[src/rtl/flash_pkg.sv]
// Shared definitions for the I2C flash command sequencer.
// Holds the default widths, the sequencer state encoding and the
// positions of the bank/block fields inside the first address byte.
package flash_pkg;

    localparam int DATA_W  = 8;
    localparam int BANK_W  = 4;
    localparam int BLOCK_W = 4;
    localparam int ROW_W   = 8;

    // First address byte layout: bank in the upper nibble, block in the lower.
    localparam int BANK_LSB  = 4;
    localparam int BLOCK_LSB = 0;

    typedef enum logic [3:0] {
        IDLE       = 4'd0,
        ADDR_HI    = 4'd1,
        ADDR_LO    = 4'd2,
        WAIT_DATA  = 4'd3,
        WR_SETUP   = 4'd4,
        WR_STROBE  = 4'd5,
        WR_HOLD    = 4'd6,
        RD_SETUP   = 4'd7,
        RD_STROBE  = 4'd8,
        RD_CAPTURE = 4'd9,
        RD_PRESENT = 4'd10
    } seq_state_e;

endpackage

[src/rtl/addr_pointer.sv]
// Persistent bank/block/row address pointer.
// Ports:
//   clk, reset     - clock and synchronous active-high reset
//   load_hi        - load bank/block from the first address byte
//   load_lo        - load row from the second address byte
//   inc            - advance row by one, wrapping; bank/block never carry
//   load_byte      - address byte being loaded
//   bank/block/row - current pointer value
module addr_pointer #(
    parameter int DATA_W  = flash_pkg::DATA_W,
    parameter int BANK_W  = flash_pkg::BANK_W,
    parameter int BLOCK_W = flash_pkg::BLOCK_W,
    parameter int ROW_W   = flash_pkg::ROW_W
) (
    input  logic               clk,
    input  logic               reset,
    input  logic               load_hi,
    input  logic               load_lo,
    input  logic               inc,
    input  logic [DATA_W-1:0]  load_byte,
    output logic [BANK_W-1:0]  bank,
    output logic [BLOCK_W-1:0] block,
    output logic [ROW_W-1:0]   row
);
    import flash_pkg::*;

    logic [BANK_W-1:0]  bank_r;
    logic [BLOCK_W-1:0] block_r;
    logic [ROW_W-1:0]   row_r;

    // Pointer registers; row load takes priority over an increment.
    always_ff @(posedge clk) begin
        if (reset) begin
            bank_r  <= {BANK_W{1'b0}};
            block_r <= {BLOCK_W{1'b0}};
            row_r   <= {ROW_W{1'b0}};
        end else begin
            if (load_hi) begin
                bank_r  <= load_byte[BANK_LSB +: BANK_W];
                block_r <= load_byte[BLOCK_LSB +: BLOCK_W];
            end
            if (load_lo) begin
                row_r <= load_byte[ROW_W-1:0];
            end else if (inc) begin
                row_r <= row_r + {{(ROW_W-1){1'b0}}, 1'b1};
            end
        end
    end

    assign bank  = bank_r;
    assign block = block_r;
    assign row   = row_r;

endmodule

[src/rtl/flash_cmd_sequencer.sv]
// Turns bytes from the I2C slave front end into address-load, write and
// read accesses on memoryBank's active-low strobe port.
// Ports:
//   clk, reset                  - clock, synchronous active-high reset
//   i2cStart, i2cStop, rwBit    - bus condition pulses and R/W bit
//   rxByte/rxValid/rxReady      - received byte handshake
//   txByte/txValid/txReady      - transmit byte handshake
//   memDataIn/memDataOut        - memory write/read data
//   readEnable/writeEnable      - active-low memory strobes
//   addrBank/addrBlock/addrRow  - memory address from the pointer
module flash_cmd_sequencer #(
    parameter int DATA_W   = flash_pkg::DATA_W,
    parameter int BANK_W   = flash_pkg::BANK_W,
    parameter int BLOCK_W  = flash_pkg::BLOCK_W,
    parameter int ROW_W    = flash_pkg::ROW_W,
    parameter bit AUTO_INC = 1'b1
) (
    input  logic               clk,
    input  logic               reset,
    input  logic               i2cStart,
    input  logic               i2cStop,
    input  logic               rwBit,
    input  logic [DATA_W-1:0]  rxByte,
    input  logic               rxValid,
    output logic               rxReady,
    output logic [DATA_W-1:0]  txByte,
    output logic               txValid,
    input  logic               txReady,
    output logic [DATA_W-1:0]  memDataIn,
    input  logic [DATA_W-1:0]  memDataOut,
    output logic               readEnable,
    output logic               writeEnable,
    output logic [BANK_W-1:0]  addrBank,
    output logic [BLOCK_W-1:0] addrBlock,
    output logic [ROW_W-1:0]   addrRow
);
    import flash_pkg::*;

    seq_state_e        state_r, state_next_s;
    logic              pend_start_r, pend_stop_r, pend_rw_r;
    logic              pend_start_next_s, pend_stop_next_s, pend_rw_next_s;
    logic              ev_start_s, ev_stop_s, ev_rw_s;
    logic              load_hi_s, load_lo_s, inc_s, data_ld_s, rx_hs_s;
    logic              re_r, we_r, rx_ready_r, tx_valid_r;
    logic [DATA_W-1:0] tx_byte_r, mem_data_r;

    addr_pointer #(
        .DATA_W (DATA_W),
        .BANK_W (BANK_W),
        .BLOCK_W(BLOCK_W),
        .ROW_W  (ROW_W)
    ) u_addr_pointer (
        .clk      (clk),
        .reset    (reset),
        .load_hi  (load_hi_s),
        .load_lo  (load_lo_s),
        .inc      (inc_s),
        .load_byte(rxByte),
        .bank     (addrBank),
        .block    (addrBlock),
        .row      (addrRow)
    );

    assign rx_hs_s = rxValid && rx_ready_r;

    // Effective bus event: a live pulse overrides anything recorded during
    // an access, the latest event wins, and STOP beats a same-cycle START.
    always_comb begin
        ev_stop_s  = pend_stop_r;
        ev_start_s = pend_start_r;
        ev_rw_s    = pend_rw_r;
        if (i2cStop) begin
            ev_stop_s  = 1'b1;
            ev_start_s = 1'b0;
        end else if (i2cStart) begin
            ev_stop_s  = 1'b0;
            ev_start_s = 1'b1;
            ev_rw_s    = rwBit;
        end else begin
            ev_stop_s  = pend_stop_r;
            ev_start_s = pend_start_r;
        end
    end

    // Next-state logic; recorded events are only kept while an access runs.
    always_comb begin
        state_next_s      = state_r;
        pend_start_next_s = 1'b0;
        pend_stop_next_s  = 1'b0;
        pend_rw_next_s    = 1'b0;
        load_hi_s         = 1'b0;
        load_lo_s         = 1'b0;
        inc_s             = 1'b0;
        data_ld_s         = 1'b0;
        case (state_r)
            IDLE, ADDR_HI, ADDR_LO, WAIT_DATA: begin
                if (ev_stop_s) begin
                    state_next_s = IDLE;
                end else if (ev_start_s) begin
                    state_next_s = ev_rw_s ? RD_SETUP : ADDR_HI;
                end else if (rx_hs_s && (state_r == ADDR_HI)) begin
                    load_hi_s    = 1'b1;
                    state_next_s = ADDR_LO;
                end else if (rx_hs_s && (state_r == ADDR_LO)) begin
                    load_lo_s    = 1'b1;
                    state_next_s = WAIT_DATA;
                end else if (rx_hs_s && (state_r == WAIT_DATA)) begin
                    data_ld_s    = 1'b1;
                    state_next_s = WR_SETUP;
                end else begin
                    state_next_s = state_r;
                end
            end
            WR_SETUP, WR_STROBE, RD_SETUP, RD_STROBE: begin
                pend_start_next_s = ev_start_s;
                pend_stop_next_s  = ev_stop_s;
                pend_rw_next_s    = ev_rw_s;
                case (state_r)
                    WR_SETUP:  state_next_s = WR_STROBE;
                    WR_STROBE: state_next_s = WR_HOLD;
                    RD_SETUP:  state_next_s = RD_STROBE;
                    default:   state_next_s = RD_CAPTURE;
                endcase
            end
            WR_HOLD: begin
                // The write has landed, so the pointer advances even when
                // the access is being closed by a recorded bus event.
                inc_s = AUTO_INC;
                if (ev_stop_s) begin
                    state_next_s = IDLE;
                end else if (ev_start_s) begin
                    state_next_s = ev_rw_s ? RD_SETUP : ADDR_HI;
                end else begin
                    state_next_s = WAIT_DATA;
                end
            end
            RD_CAPTURE: begin
                // An interrupted read is never presented and never advances.
                if (ev_stop_s) begin
                    state_next_s = IDLE;
                end else if (ev_start_s) begin
                    state_next_s = ev_rw_s ? RD_SETUP : ADDR_HI;
                end else begin
                    state_next_s = RD_PRESENT;
                end
            end
            RD_PRESENT: begin
                if (ev_stop_s) begin
                    state_next_s = IDLE;
                end else if (ev_start_s) begin
                    state_next_s = ev_rw_s ? RD_SETUP : ADDR_HI;
                end else if (txReady) begin
                    inc_s        = AUTO_INC;
                    state_next_s = RD_SETUP;
                end else begin
                    state_next_s = RD_PRESENT;
                end
            end
            default: begin
                state_next_s = IDLE;
            end
        endcase
    end

    // State, recorded events and registered outputs. Strobes and handshake
    // flags are decoded from the next state so they line up with the state.
    always_ff @(posedge clk) begin
        if (reset) begin
            state_r      <= IDLE;
            pend_start_r <= 1'b0;
            pend_stop_r  <= 1'b0;
            pend_rw_r    <= 1'b0;
            re_r         <= 1'b1;
            we_r         <= 1'b1;
            rx_ready_r   <= 1'b0;
            tx_valid_r   <= 1'b0;
            tx_byte_r    <= {DATA_W{1'b0}};
            mem_data_r   <= {DATA_W{1'b0}};
        end else begin
            state_r      <= state_next_s;
            pend_start_r <= pend_start_next_s;
            pend_stop_r  <= pend_stop_next_s;
            pend_rw_r    <= pend_rw_next_s;
            re_r         <= (state_next_s != RD_STROBE);
            we_r         <= (state_next_s != WR_STROBE);
            rx_ready_r   <= (state_next_s inside {ADDR_HI, ADDR_LO, WAIT_DATA});
            tx_valid_r   <= (state_next_s == RD_PRESENT);
            if (state_r == RD_CAPTURE) begin
                tx_byte_r <= memDataOut;
            end
            if (data_ld_s) begin
                mem_data_r <= rxByte;
            end
        end
    end

    assign readEnable  = re_r;
    assign writeEnable = we_r;
    assign rxReady     = rx_ready_r;
    assign txValid     = tx_valid_r;
    assign txByte      = tx_byte_r;
    assign memDataIn   = mem_data_r;

endmodule

[config.mk]
export PLATFORM = asap7
export DESIGN_NAME = flash_cmd_sequencer
export DESIGN_NICKNAME = d
export VERILOG_FILES = /design/src/rtl/flash_pkg.sv /design/src/rtl/addr_pointer.sv /design/src/rtl/flash_cmd_sequencer.sv
export SDC_FILE = /design/constraint.sdc
export NUM_CORES = 1
export LEC_CHECK = 0
export BUFFER_PORTS_ARGS = -buffer_cell BUFx4_ASAP7_75t_R
export CAP_MARGIN = 20
export CORE_ASPECT_RATIO = 1.25
export CORE_MARGIN = 1
export CORE_UTILIZATION = 55
export CORNER = BC
export CTS_BUF_LIST = BUFx2_ASAP7_75t_R
export DETAILED_ROUTE_END_ITERATION = 10
export PLACE_DENSITY = 0.79
export SYNTH_ARGS = -nofsm -noshare
export SYNTH_HDL_FRONTEND = slang
export SYNTH_SLANG_ARGS = --single-unit
[constraint.sdc]
# times in ps, capacitances in fF
create_clock -name clk -period 230 [get_ports clk]
set_clock_uncertainty 10 [all_clocks]
set_input_delay 46 -clock clk [delete_from_list [all_inputs] [get_ports clk]]
set_output_delay 46 -clock clk [all_outputs]
set_load 1 [all_outputs]
**After elaboration in Yosys (flattened, before gate mapping)**

Index checks and enable logic that the tools add are counted.
Widths: inputs -> output; s select.

- Register bits after elaboration: 43
- Input bits: 23
- Logic and storage cells: 83

- Add/subtract/negate cells: 1
- Eq/ne operators: 16
- Muxes and demuxes: 42
- Bitwise gates (word level): 1
- Reductions and logical operators: 10

Operator list:

| cell | count |
|---|---|
| $mux 4 | 10 |
| $mux 1 | 24 |
| $pmux 4 s5 | 1 |
| $eq 4x2->1 const B | 4 |
| $eq 4x3->1 const B | 4 |
| $eq 4x4->1 const B | 4 |
| $mux 8 | 2 |
| $pmux 4 s3 | 1 |
| $mux 3 | 3 |
| $add 8x1->8 const B | 1 |
| $eq 4x1->1 const B | 2 |
| $reduce_or 4->1 | 2 |
| $logic_and 1x1->1 | 4 |
| $logic_not 4->1 | 1 |
| $ne 4x3->1 const B | 1 |
| $ne 4x4->1 const B | 1 |
| $reduce_bool 3->1 | 1 |
| $pmux 1 s2 | 1 |
| $reduce_bool 2->1 | 1 |
| $reduce_or 2->1 | 1 |
| $not 1->1 | 1 |

**Longest topological paths before layout**

Gate-level depths: netlist (run 1).

- Depth after elaboration: 10
- Mapped depth: 9
- Depth with buffers taken out: 6

**By module**

Synthesis (run 1) repeated with hierarchy kept, for this count alone.

- Cell total of the unflattened synthesis: 274
- Area total of the unflattened synthesis: 32.426 um2

By module, submodules not included:

| module | times used | cells each | area each (um2) | sequential area each (um2) |
|---|---|---|---|---|
| flash_cmd_sequencer | 1 | 170 | 20.645 | 7.873 |
| addr_pointer | 1 | 104 | 11.781 | 4.666 |

**Worst setup path after synthesis (run 1)**

Ideal clock, no wire load.

- Path type: input to register
- Start point: input port i2cStop
- End point: register u_addr_pointer.bank_r[1], in the netlist u_addr_pointer.bank[1]
- Setup time: 15.2 ps
- Data arrival time: 194.0 ps
- Path slack: 10.8 ps
- Stages: 9
- Buffers on the path: 3
- Cells stage by stage: BUFx6f INVx2 AND4x1 NAND2x1 OR4x1 BUFx3 BUFx4f NAND2x1 OA211x2

- Word-level cells in the longest chain between the ends: 4

Ends and longest elaborated chain:

| what | line | source |
|---|---|---|
| start: declaration | flash_cmd_sequencer.sv:21 | `input logic i2cStop,` |
| $mux 1 | flash_cmd_sequencer.sv:72 | `if (i2cStop) begin` |
| $mux 1 | flash_cmd_sequencer.sv:99 | `end else if (ev_start_s) begin` |
| $mux 1 * | flash_cmd_sequencer.sv:97 | `if (ev_stop_s) begin` |
| $mux 1 * | flash_cmd_sequencer.sv:95 | `case (state_r)` |
| end signal: assignment | addr_pointer.sv:34 | `bank_r <= {BANK_W{1'b0}};` |
| end signal: assignment | addr_pointer.sv:39 | `bank_r <= load_byte[BANK_LSB +: BANK_W];` |
| end: declaration | addr_pointer.sv:27 | `logic [BANK_W-1:0] bank_r;` |

Every way passes the cells marked *; elsewhere a longest branch is shown, timed or not.
A chain may end at the register's enable or synchronous reset.

**Worst setup path after layout (run 1)**

- Start point: register state_r[3]
- End point: register u_addr_pointer.row_r[2], in the netlist u_addr_pointer.row[2]

- Word-level cells in the longest chain between the ends: 8

Ends and longest elaborated chain:

| what | line | source |
|---|---|---|
| start: declaration | flash_cmd_sequencer.sv:39 | `seq_state_e state_r, state_next_s;` |
| start signal: assignment | flash_cmd_sequencer.sv:180 | `state_r <= state_next_s;` |
| $eq 4x2->1 | flash_cmd_sequencer.sv:95, flash_cmd_sequencer.sv:104 |  |
| $logic_and 1x1->1 | flash_cmd_sequencer.sv:104 | `end else if (rx_hs_s && (state_r == ADDR_LO)) begin` |
| $mux 1 | flash_cmd_sequencer.sv:104 |  |
| $mux 1 | flash_cmd_sequencer.sv:101 | `end else if (rx_hs_s && (state_r == ADDR_HI)) begin` |
| $mux 1 | flash_cmd_sequencer.sv:99 |  |
| $mux 1 | flash_cmd_sequencer.sv:97 |  |
| $mux 1 | flash_cmd_sequencer.sv:95 |  |
| $mux 8 / $reduce_bool 2->1 (equally long branches) | - |  |
| end signal: assignment | addr_pointer.sv:36 | `row_r <= {ROW_W{1'b0}};` |
| end signal: assignment | addr_pointer.sv:43 | `row_r <= load_byte[ROW_W-1:0];` |
| end signal: assignment | addr_pointer.sv:45 | `row_r <= row_r + {{(ROW_W-1){1'b0}}, 1'b1};` |
| end: declaration | addr_pointer.sv:29 | `logic [ROW_W-1:0] row_r;` |

Several ways; a longest one is shown, not always the timed one.

==> results.py, run 1 <==
metrics = {
    "run_status": {
        "status": "completed",
    },
    "route": {
        "m4_wirelength_microns": 50,
        "via_per_inst": 6.221,
        "dr.pass1.iters": 3,
        "drc_errors": 0,
        "wire_per_inst_microns": 1.550,
        "dr_wl_m3_microns": 322,
        "highest_layer": "M5",
        "num_vias": 2445,
        "detail-route-antenna-nets": 0,
        "drt_iter0_drc": 13,
        "drt-total-wl_microns": 609,
        "wl_m2_microns": 212,
    },
    "sta": {
        "maxSlewViolCount": 0,
        "clock.fmax_ghz": 4.587,
        "layout_min_cycle_time_ps": 218.0,
        "rsz0062_at_grt": "false",
        "slew_headroom_pct": 85.03,
        "setup_viol": 0,
        "finalSetupTns_ps": 0,
        "hold_viol": 0,
        "tightest_slew_ps": 47.91,
        "hold_ws_ps": 10.82,
        "post-route-period-util_pct": 94.79,
    },
    "worst_setup_path": {
        "path_max_fanout": 7,
        "r2r_setup_slack_ps": 12,
        "r2r-end": "u_addr_pointer.row[2]$_SDFFE_PP0P_",
        "r2r_start": "state_r[3]$_SDFF_PP0_",
        "crit_type": "reg2reg",
        "ff2ff_path_depth": 7,
        "arrival_ps": 239,
        "start_kind": "flop",
        "cp.required_ps": 251,
        "critPathCaptureType": "flop",
    },
    "synth": {
        "ys_async_sr_fraction_pct": 0,
        "synth.top_cells.by_area": "DFFHQNx1, OA211x2, NAND2x1, INVx1, OR3x1",
        "synth_warnings": 1,
        "syn_area_sq_um": 32.21,
        "yosys.cell_count.top_type": "INVx1",
        "synth_top_area_cell": "DFFHQNx1",
        "ys_top_cells_by_count": "INVx1, DFFHQNx1, NAND2x1",
        "yosysSeqAreaShare_pct": 38.93,
        "synth.top_cell.area_share_pct": 38.93,
        "syn_nets": 289,
        "synth_ff_type": "DFFHQNx1",
        "ys_types": 29,
        "syn_area_per_cell_sq_um": 0.1211,
        "postSynthCellCount": 266,
        "yosys_register_bits": 43,
    },
    "floorplan": {
        "core-area_sq_um": 56.95,
        "boundaryPins": 59,
        "rows": 31,
        "die_x_microns": 8.844,
        "dieArea_sq_um": 93.35,
        "initial_core_util_pct": 56.55,
        "fp.dieH_microns": 10.56,
    },
    "hold_path": {
        "hold_path_depth": 2,
        "hold_path.startpoint": "reset",
        "hold-path-endpoint": "u_addr_pointer.row[4]$_SDFFE_PP0P_",
        "hp-class": "in2reg",
    },
    "global_routing": {
        "grt_usage_pct": 8.434,
        "grt_pass1_wl_microns": 1034,
        "grt_max_degree": 30,
        "overflow": 0,
        "grt_pass1_vias": 2396,
    },
    "cts": {
        "htreeDepth": 2,
        "path_clk_slew_ps": 31,
        "cts_tree": "built",
        "cts.hold.buffers_added": 0,
        "cts_buffers": 5,
        "clock-sinks": 43,
        "cts_resized": 0,
        "insertion_delay_ps": 41,
        "cts_setup_buffers": 0,
        "cts_root_buf": "BUFx2",
        "clock_path_buffers": 2,
    },
    "power_and_ir_drop": {
        "peakVddDrop_uv": 3026,
        "power_density_nw_per_um2": 11940,
        "p_leak_nw": 28.15,
    },
    "finish": {
        "n_antenna_cell": 0,
        "drive_above_1_share_pct": 42.60,
        "layout.nets": 353,
        "area_delta_synth_final_pct": 26.08,
    },
    "place": {
        "globalplace.congestion": 0.5381,
        "portBuffers": 58,
        "hpwl_microns": 487.6,
    },
    "job": {
        "cap_viol_max_count": 0,
    },
}
[per-layer routing]
metal	global-route usage, %	vias up
M1	-	1009
M2	16.56	1260
M3	18.54	141
M4	2.715	35
M5	2.853	0
M6	0	0
M7	0	-
[area by class of cell]
class                           count  area, sq um
Multi-Input combinational cell    158        16.11
Inverter                           50        2.216
Clock buffer                        5       0.3645
Sequential cell                    43        12.54
Fill cell                         314        16.34
Clock inverter                      3       0.2479
Timing Repair Buffer               72        7.319
Tap cell                           62        1.808
[power breakdown]
group          switching [W]   total, W  internal [W]
Sequential        0.00000262   0.000286      0.000284
Clock               0.000102   0.000141     0.0000383
Combinational      0.0000282  0.0000577     0.0000294
[worst max path at each step]
stage / from / endpoint / slack (ps)
floorplan: i2cStop / u_addr_pointer.bank[1]$_SDFFE_PP0P_ / 11
global placement: i2cStart / u_addr_pointer.block[0]$_SDFFE_PP0P_ / 12
detailed placement: i2cStart / u_addr_pointer.bank[3]$_SDFFE_PP0P_ / 11
CTS: state_r[3]$_SDFF_PP0_ / u_addr_pointer.row[1]$_SDFFE_PP0P_ / 14
global route: state_r[3]$_SDFF_PP0_ / u_addr_pointer.row[1]$_SDFFE_PP0P_ / 6
finish: state_r[3]$_SDFF_PP0_ / u_addr_pointer.row[2]$_SDFFE_PP0P_ / 12
[worst max-delay path, cell delays in order (launching register included)]
cell	delay (ps)
DFFHQNx1	58
INVx1	13
OR4x1	32
OA31x2	26
BUFx3	19
OA21x2	18
OR3x1	22
AOI21x1	9
[placed cells by master (no fill, tap or decap), types with 2 or more instances in the layout]
cell type and instances:
BUFx3 11, AND2x2 12, BUFx2 5, OR3x1 14, NOR2x1 7, AND4x1 3, BUFx4 58, OA21x2 6
AND3x1 7, OA211x2 31, OR2x2 6, BUFx6f 3, AOI22x1 2, OAI21x1 7, AO32x1 2, INVx2 3
NAND2x1 36, AOI211x1 2, OR4x1 9, INVx1 48, AO21x1 3, DFFHQNx1 43, AOI21x1 5
[kinds of logic (layout without fill, tap and decap cells)]
| family | count (synthesis) | after routing | share of synthesized area [%] |
|---|---|---|---|
| XOR/XNOR | 2 | 2 | 1.041 |
| buffers and inverters | 65 | 130 | 11.05 |
| adder cells (fa/ha/maj) | 1 | 1 | 0.4074 |
| AND/OR/NAND/NOR | 95 | 95 | 26.44 |
| AO/OA/AOI/OAI | 60 | 60 | 22.14 |
| flip-flops | 43 | 43 | 38.93 |
[per-stage QoR]
step | setup slack [ps] | cell area [sq um] | power (W) | cells | utilization [%]
6_report | 11.98 | 40.61 | 0.0004848 | 393 | 71.30
2_1_floorplan | 10.84 | 32.21 | 0.0003318 | 266 | -
5_1_grt | 5.517 | 40.61 | 0.0004947 | 393 | 71.30
4_1_cts | 13.57 | 40.61 | 0.0004848 | 393 | 71.30
3_5_place_dp | 11.12 | 39.99 | 0.0003551 | 385 | 70.23
3_3_place_gp | 12.50 | 39.99 | 0.0003549 | 385 | 70.23
[flip-flops by register name (all words and copies together), names as in the netlist]
signal,cells
memDataIn,8
pend_rw_r,1
pend_start_r,1
pend_stop_r,1
readEnable,1
rxReady,1
state_r,4
txByte,8
txValid,1
u_addr_pointer.bank,4
u_addr_pointer.block,4
u_addr_pointer.row,8
writeEnable,1
(Power assumes the default switching activity.)
==> inputs of run 2 (changes only) <==
- CORE_MARGIN: 1 -> default
- SETUP_SLACK_MARGIN: default -> 50.0
==> run 2 against run 1 <==
Net effect:
- maximum frequency is 7.2% higher
- flip-flop and latch count unchanged
- register-to-register slack gained 15 ps
- utilization grew 5.0 points
- sequential power about the same
==> results.py, run 2 (synthesis gave the netlist of run 1 again) <==
metrics = {
    "global_routing": {
        "grt_use_m3_pct": 17.87,
        "grt_max_degree": 31,
        "use_m2_pct": 16.48,
        "grt_pass1_wl_microns": 1015,
        "grt_usage_pct": 8.375,
        "grt-busiest-layer": "M3",
        "overflow": 0,
        "grt_use_m4_pct": 2.937,
        "grt_pass1_vias": 2351,
    },
    "worst_setup_path": {
        "start_kind": "flop",
        "crit_type": "reg2reg",
        "path_max_fanout": 16,
        "arrival_ps": 226,
        "cp.required_ps": 253,
        "critPathCaptureType": "flop",
        "r2r_setup_slack_ps": 27,
    },
    "sta": {
        "clock.fmax_ghz": 4.919,
        "rsz0062_at_grt": "true",
        "tightest_slew_ps": 49.75,
        "finalSetupTns_ps": 0,
        "slew_headroom_pct": 84.45,
        "setup_viol": 0,
        "post-route-period-util_pct": 88.38,
        "layout_min_cycle_time_ps": 203.3,
        "maxSlewViolCount": 0,
        "hold_viol": 0,
    },
    "run_status": {
        "status": "completed",
    },
    "finish": {
        "final_common_cell": "BUFx4",
        "area_delta_synth_final_pct": 34.95,
        "layout.nets": 368,
        "drive_above_1_share_pct": 50.87,
        "n_antenna_cell": 0,
        "nFillCells": 316,
        "final_util_pct": 76.32,
        "final_cell_mix": "BUFx4, INVx1, DFFHQNx1, OA211x2, NAND2x1",
    },
    "route": {
        "drt_iter0_drc": 35,
        "num_vias": 2525,
        "drt-total-wl_microns": 624,
        "dr.pass1.iters": 4,
        "drc_errors": 0,
        "detail-route-antenna-nets": 0,
        "via_per_inst": 6.189,
        "wire_per_inst_microns": 1.529,
    },
    "cts": {
        "insertion_delay_ps": 41,
        "cts_tree": "built",
        "clock_path_buffers": 2,
        "htreeDepth": 2,
        "clock-sinks": 43,
        "cts_buffers": 5,
        "cts.hold.buffers_added": 0,
        "cts_root_buf": "BUFx2",
        "path_clk_slew_ps": 30,
    },
    "floorplan": {
        "rows": 31,
        "boundaryPins": 59,
        "die_x_microns": 8.844,
        "initial_core_util_pct": 56.55,
        "fp.dieH_microns": 10.56,
        "dieArea_sq_um": 93.35,
        "core-area_sq_um": 56.95,
    },
    "place": {
        "hpwl_microns": 468.8,
        "globalplace.congestion": 0.5290,
        "portBuffers": 58,
    },
    "power_and_ir_drop": {
        "power_density_nw_per_um2": 10990,
        "p_leak_nw": 32.83,
        "peakVddDrop_uv": 3526,
    },
    "job": {
        "cap_viol_max_count": 0,
    },
    "hold_path": {
        "hp-class": "in2reg",
    },
}
-- run 2: what timing repair did --
action                     in CTS  in global routing
setup endpoints to repair      37                 42
cloned                          1                  1
gates resized for setup        16                 21
pin swaps                       9                  8
setup buffers                  12                  4
-- run 2: final cells by class --
| class | count | area, sq um | area share (%) |
|---|---|---|---|
| inverters | 50 | 2.377 | 5.468 |
| repair buffers | 87 | 9.200 | 21.17 |
| clock inverters | 3 | 0.1895 | 0.4361 |
| clock buffers | 5 | 0.3645 | 0.8386 |
| flip-flops and latches | 43 | 12.60 | 28.98 |
| multi-input cells | 158 | 16.93 | 38.95 |
| well taps | 62 | 1.808 | 4.160 |
-- run 2: path summary, 6_finish.rpt --
kind                                       startpoint                                 end  cells past startpoint
worst max-delay path            state_r[3]$_SDFF_PP0_           memDataIn[7]$_SDFFE_PP0P_                      7
worst max register to register  state_r[3]$_SDFF_PP0_           memDataIn[7]$_SDFFE_PP0P_                      7
worst min register to register   pend_rw_r$_SDFF_PP0_                pend_rw_r$_SDFF_PP0_                      2
worst min-delay path                            reset  u_addr_pointer.row[3]$_SDFFE_PP0P_                      2
-- run 2: per-stage QoR --
step	power, W	worst slack (ps)	cells	area, sq um	hold WS [ps]
floorplan	0.0003335	19.24	266	32.88	31.99
global placement	0.0003544	7.385	382	39.79	34.21
detailed placement	0.0003543	5.304	382	39.79	33.90
CTS	0.0004783	29.72	403	42.06	11.17
global route	0.0004910	20.38	408	43.46	10.74
finish	0.0004778	26.72	408	43.46	11.76
-- run 2: routing by layer --
metal  vias to the layer above  part of all wire (%)  wire length (microns)
M1                        1039                     -                      -
M2                        1298                    34                    212
M3                         154                    52                    323
M4                          34                   9.6                     60
M5                           0                   4.5                     28
M6                           0                     0                      0
M7                           -                     0                      0
-- run 2: worst max-delay path, cell delays in order (launching register included) --
cell and delay [ps]:
DFFHQNx2 48, BUFx6f 16, NAND2x1 8, OR3x1 24
OR4x1 33, BUFx6f 21, NAND2x1 10, OA211x2 20
-- run 2: where the power goes --
part	internal, W	switching (W)
logic	0.0000325	0.0000304
registers	0.000284	0.00000258
clock network	0.0000351	0.0000932
total	0.000351	0.000126
==> inputs of run 3 (changes only) <==
- SYNTH_HIERARCHICAL: default -> 1
- SYNTH_MINIMUM_KEEP_SIZE: default -> 0
==> run 3 against run 2 <==
Net effect:
- sequential share of layout area barely moved
- utilization fell by 0.15 points
- synthesized cell count rose by 3.0%
==> results.py, run 3 <==
metrics = {
    "place": {
        "portBuffers": 58,
        "dp.cells": 398,
        "hpwl_microns": 525.7,
        "globalplace.congestion": 0.5279,
    },
    "worst_setup_path": {
        "path_max_fanout": 4,
        "crit_slowest_cell": "DFFHQNx1",
        "critPathCaptureType": "flop",
        "crit_type": "reg2reg",
        "cp_slowest_stage_delay_ps": 52,
        "crit_chain": "INVx4 -> AND2x4 -> AND3x1 -> OA21x2 -> INVx3 -> OR4x2 -> BUFx3 -> NOR2x1 -> AO221x1",
        "r2r_setup_slack_ps": 23,
        "arrival_ps": 229,
        "cp-endpoint": "u_addr_pointer/row[6]$_SDFFE_PP0P_",
        "cp-startpoint": "state_r[3]$_SDFF_PP0_",
        "r2r-end": "u_addr_pointer/row[6]$_SDFFE_PP0P_",
        "start_kind": "flop",
        "ff2ff_path_depth": 9,
        "cp.required_ps": 252,
        "r2r_start": "state_r[3]$_SDFF_PP0_",
    },
    "synth": {
        "synth_ff_type": "DFFHQNx1",
        "ys_types": 29,
        "synth_warnings": 33,
        "postSynthCellCount": 274,
        "syn_nets": 297,
        "ys_top_cells_by_count": "INVx1, DFFHQNx1, OA211x2",
        "syn_area_per_cell_sq_um": 0.1183,
        "synth_top_area_cell": "DFFHQNx1",
        "yosys.cell_count.top_type": "INVx1",
        "yosys_register_bits": 43,
        "synth.top_cell.area_share_pct": 38.67,
        "ys_async_sr_fraction_pct": 0,
        "yosysSeqAreaShare_pct": 38.67,
        "syn_area_sq_um": 32.43,
        "synth.top_cells.by_area": "DFFHQNx1, OA211x2, INVx1, NAND2x1, AND2x2",
    },
    "finish": {
        "layout.nets": 379,
        "final_cell_mix": "INVx1, BUFx4, DFFHQNx1, OA211x2, BUFx3",
        "nFillCells": 315,
        "area_delta_synth_final_pct": 33.77,
        "final_util_pct": 76.16,
        "n_antenna_cell": 0,
        "multi_input_area_sq_um": 16.48,
        "finalNonFillerCells": 419,
        "seq_area_sq_um": 12.55,
        "drive_above_1_share_pct": 48.74,
    },
    "route": {
        "num_vias": 2621,
        "dr.pass1.iters": 4,
        "detail-route-antenna-nets": 0,
        "drt-total-wl_microns": 716,
        "via_per_inst": 6.255,
        "drc_errors": 0,
        "drt_iter0_drc": 56,
        "wire_per_inst_microns": 1.709,
    },
    "power_and_ir_drop": {
        "power_density_nw_per_um2": 11240,
        "peakVddDrop_uv": 2771,
        "finalPower_w": 0.0004874,
        "p_leak_nw": 32.81,
    },
    "floorplan": {
        "fp.dieH_microns": 10.58,
        "initial_core_util_pct": 56.94,
        "die_x_microns": 8.867,
        "dieArea_sq_um": 93.85,
        "rows": 31,
        "boundaryPins": 59,
        "core-area_sq_um": 56.95,
    },
    "cts": {
        "htreeDepth": 2,
        "cts_root_buf": "BUFx2",
        "cts.hold.buffers_added": 0,
        "clock-sinks": 43,
        "clock_path_buffers": 2,
        "cts_buffers": 5,
        "cts_tree": "built",
        "path_clk_slew_ps": 30,
        "insertion_delay_ps": 41,
    },
    "sta": {
        "setup_viol": 0,
        "slew_headroom_pct": 70.76,
        "post-route-period-util_pct": 90.07,
        "rsz0062_at_grt": "true",
        "tightest_slew_ps": 93.58,
        "clock.fmax_ghz": 4.827,
        "layout_min_cycle_time_ps": 207.2,
        "hold_viol": 0,
        "maxSlewViolCount": 0,
    },
    "global_routing": {
        "overflow": 0,
        "grt_pass1_wl_microns": 1121,
        "grt_pass1_vias": 2408,
        "grt_max_degree": 23,
        "grt_usage_pct": 9.398,
    },
    "job": {
        "cap_viol_max_count": 0,
    },
    "hold_path": {
        "hp-class": "in2reg",
    },
    "run_status": {
        "status": "completed",
    },
}
[run 3: what timing repair did]
item	4_1_cts	5_1_grt
gates cloned	2	0
setup buffers	6	5
gates resized for setup	13	9
pin swaps	17	12
endpoints found under the setup margin	28	32
[run 3: power by group]
group          internal, W  switching, W
clock            0.0000351     0.0000949
sequential        0.000284    0.00000193
combinational    0.0000368     0.0000346
[run 3: per-stage QoR]
| step | worst slack, ps | cell area (sq um) | setup TNS, ps | hold slack (ps) |
|---|---|---|---|---|
| floorplan | -7.974 | 33.05 | -7.974 | 32.38 |
| global placement | -9.950 | 40.63 | -22.53 | 41.18 |
| detailed placement | -12.33 | 40.63 | -27.85 | 41.70 |
| CTS | 23.38 | 42.53 | 0 | 10.85 |
| global route | 17.91 | 43.38 | 0 | 10.93 |
| finish | 22.85 | 43.38 | 0 | 11.75 |
[run 3: final cells by class]
| class | count | share of cell area (%) |
|---|---|---|
| tap | 62 | 4.168 |
| clock inverter | 3 | 0.4370 |
| timing repair buffer | 89 | 21.01 |
| sequential | 43 | 28.94 |
| inverter | 62 | 6.622 |
| multi-input combinational | 155 | 37.98 |
| clock buffer | 5 | 0.8403 |
[run 3: cell families after synthesis]
family	synth area share, %
buf+inv	13.17
flops	38.67
xor+xnor	0.9892
simple gates	23.70
compound gates	23.47
[run 3: worst max-delay path, delay by kind of cell, from the launching register on]
kind,cells,cell delay [ps]
buffers and inverters,3,33
AO/OA/AOI/OAI,2,33
AND/OR/NAND/NOR,4,69
flip-flops,1,52
[run 3: routing by layer]
metal | GRT usage [%] | vias to the layer above | wire length [microns]
M2 | 19.14 | 1372 | 253
M6 | 0 | 0 | 0
M1 | - | 1076 | -
M5 | 2.694 | 0 | 24
M7 | 0 | - | 0
M4 | 2.609 | 36 | 57
M3 | 20.83 | 137 | 381
[run 3: worst min path at each step]
stage                                         startpoint                              endpoint  slack (ps)  cells past startpoint
finish                                             reset    u_addr_pointer/row[1]$_SDFFE_PP0P_          12                      2
global route                                       reset    u_addr_pointer/row[1]$_SDFFE_PP0P_          11                      2
CTS                                                reset    u_addr_pointer/row[1]$_SDFFE_PP0P_          11                      2
detailed placement   u_addr_pointer/bank[3]$_SDFFE_PP0P_   u_addr_pointer/bank[3]$_SDFFE_PP0P_          42                      2
global placement    u_addr_pointer/block[1]$_SDFFE_PP0P_  u_addr_pointer/block[1]$_SDFFE_PP0P_          41                      2
floorplan                                          reset                 state_r[3]$_SDFF_PP0_          32                      1
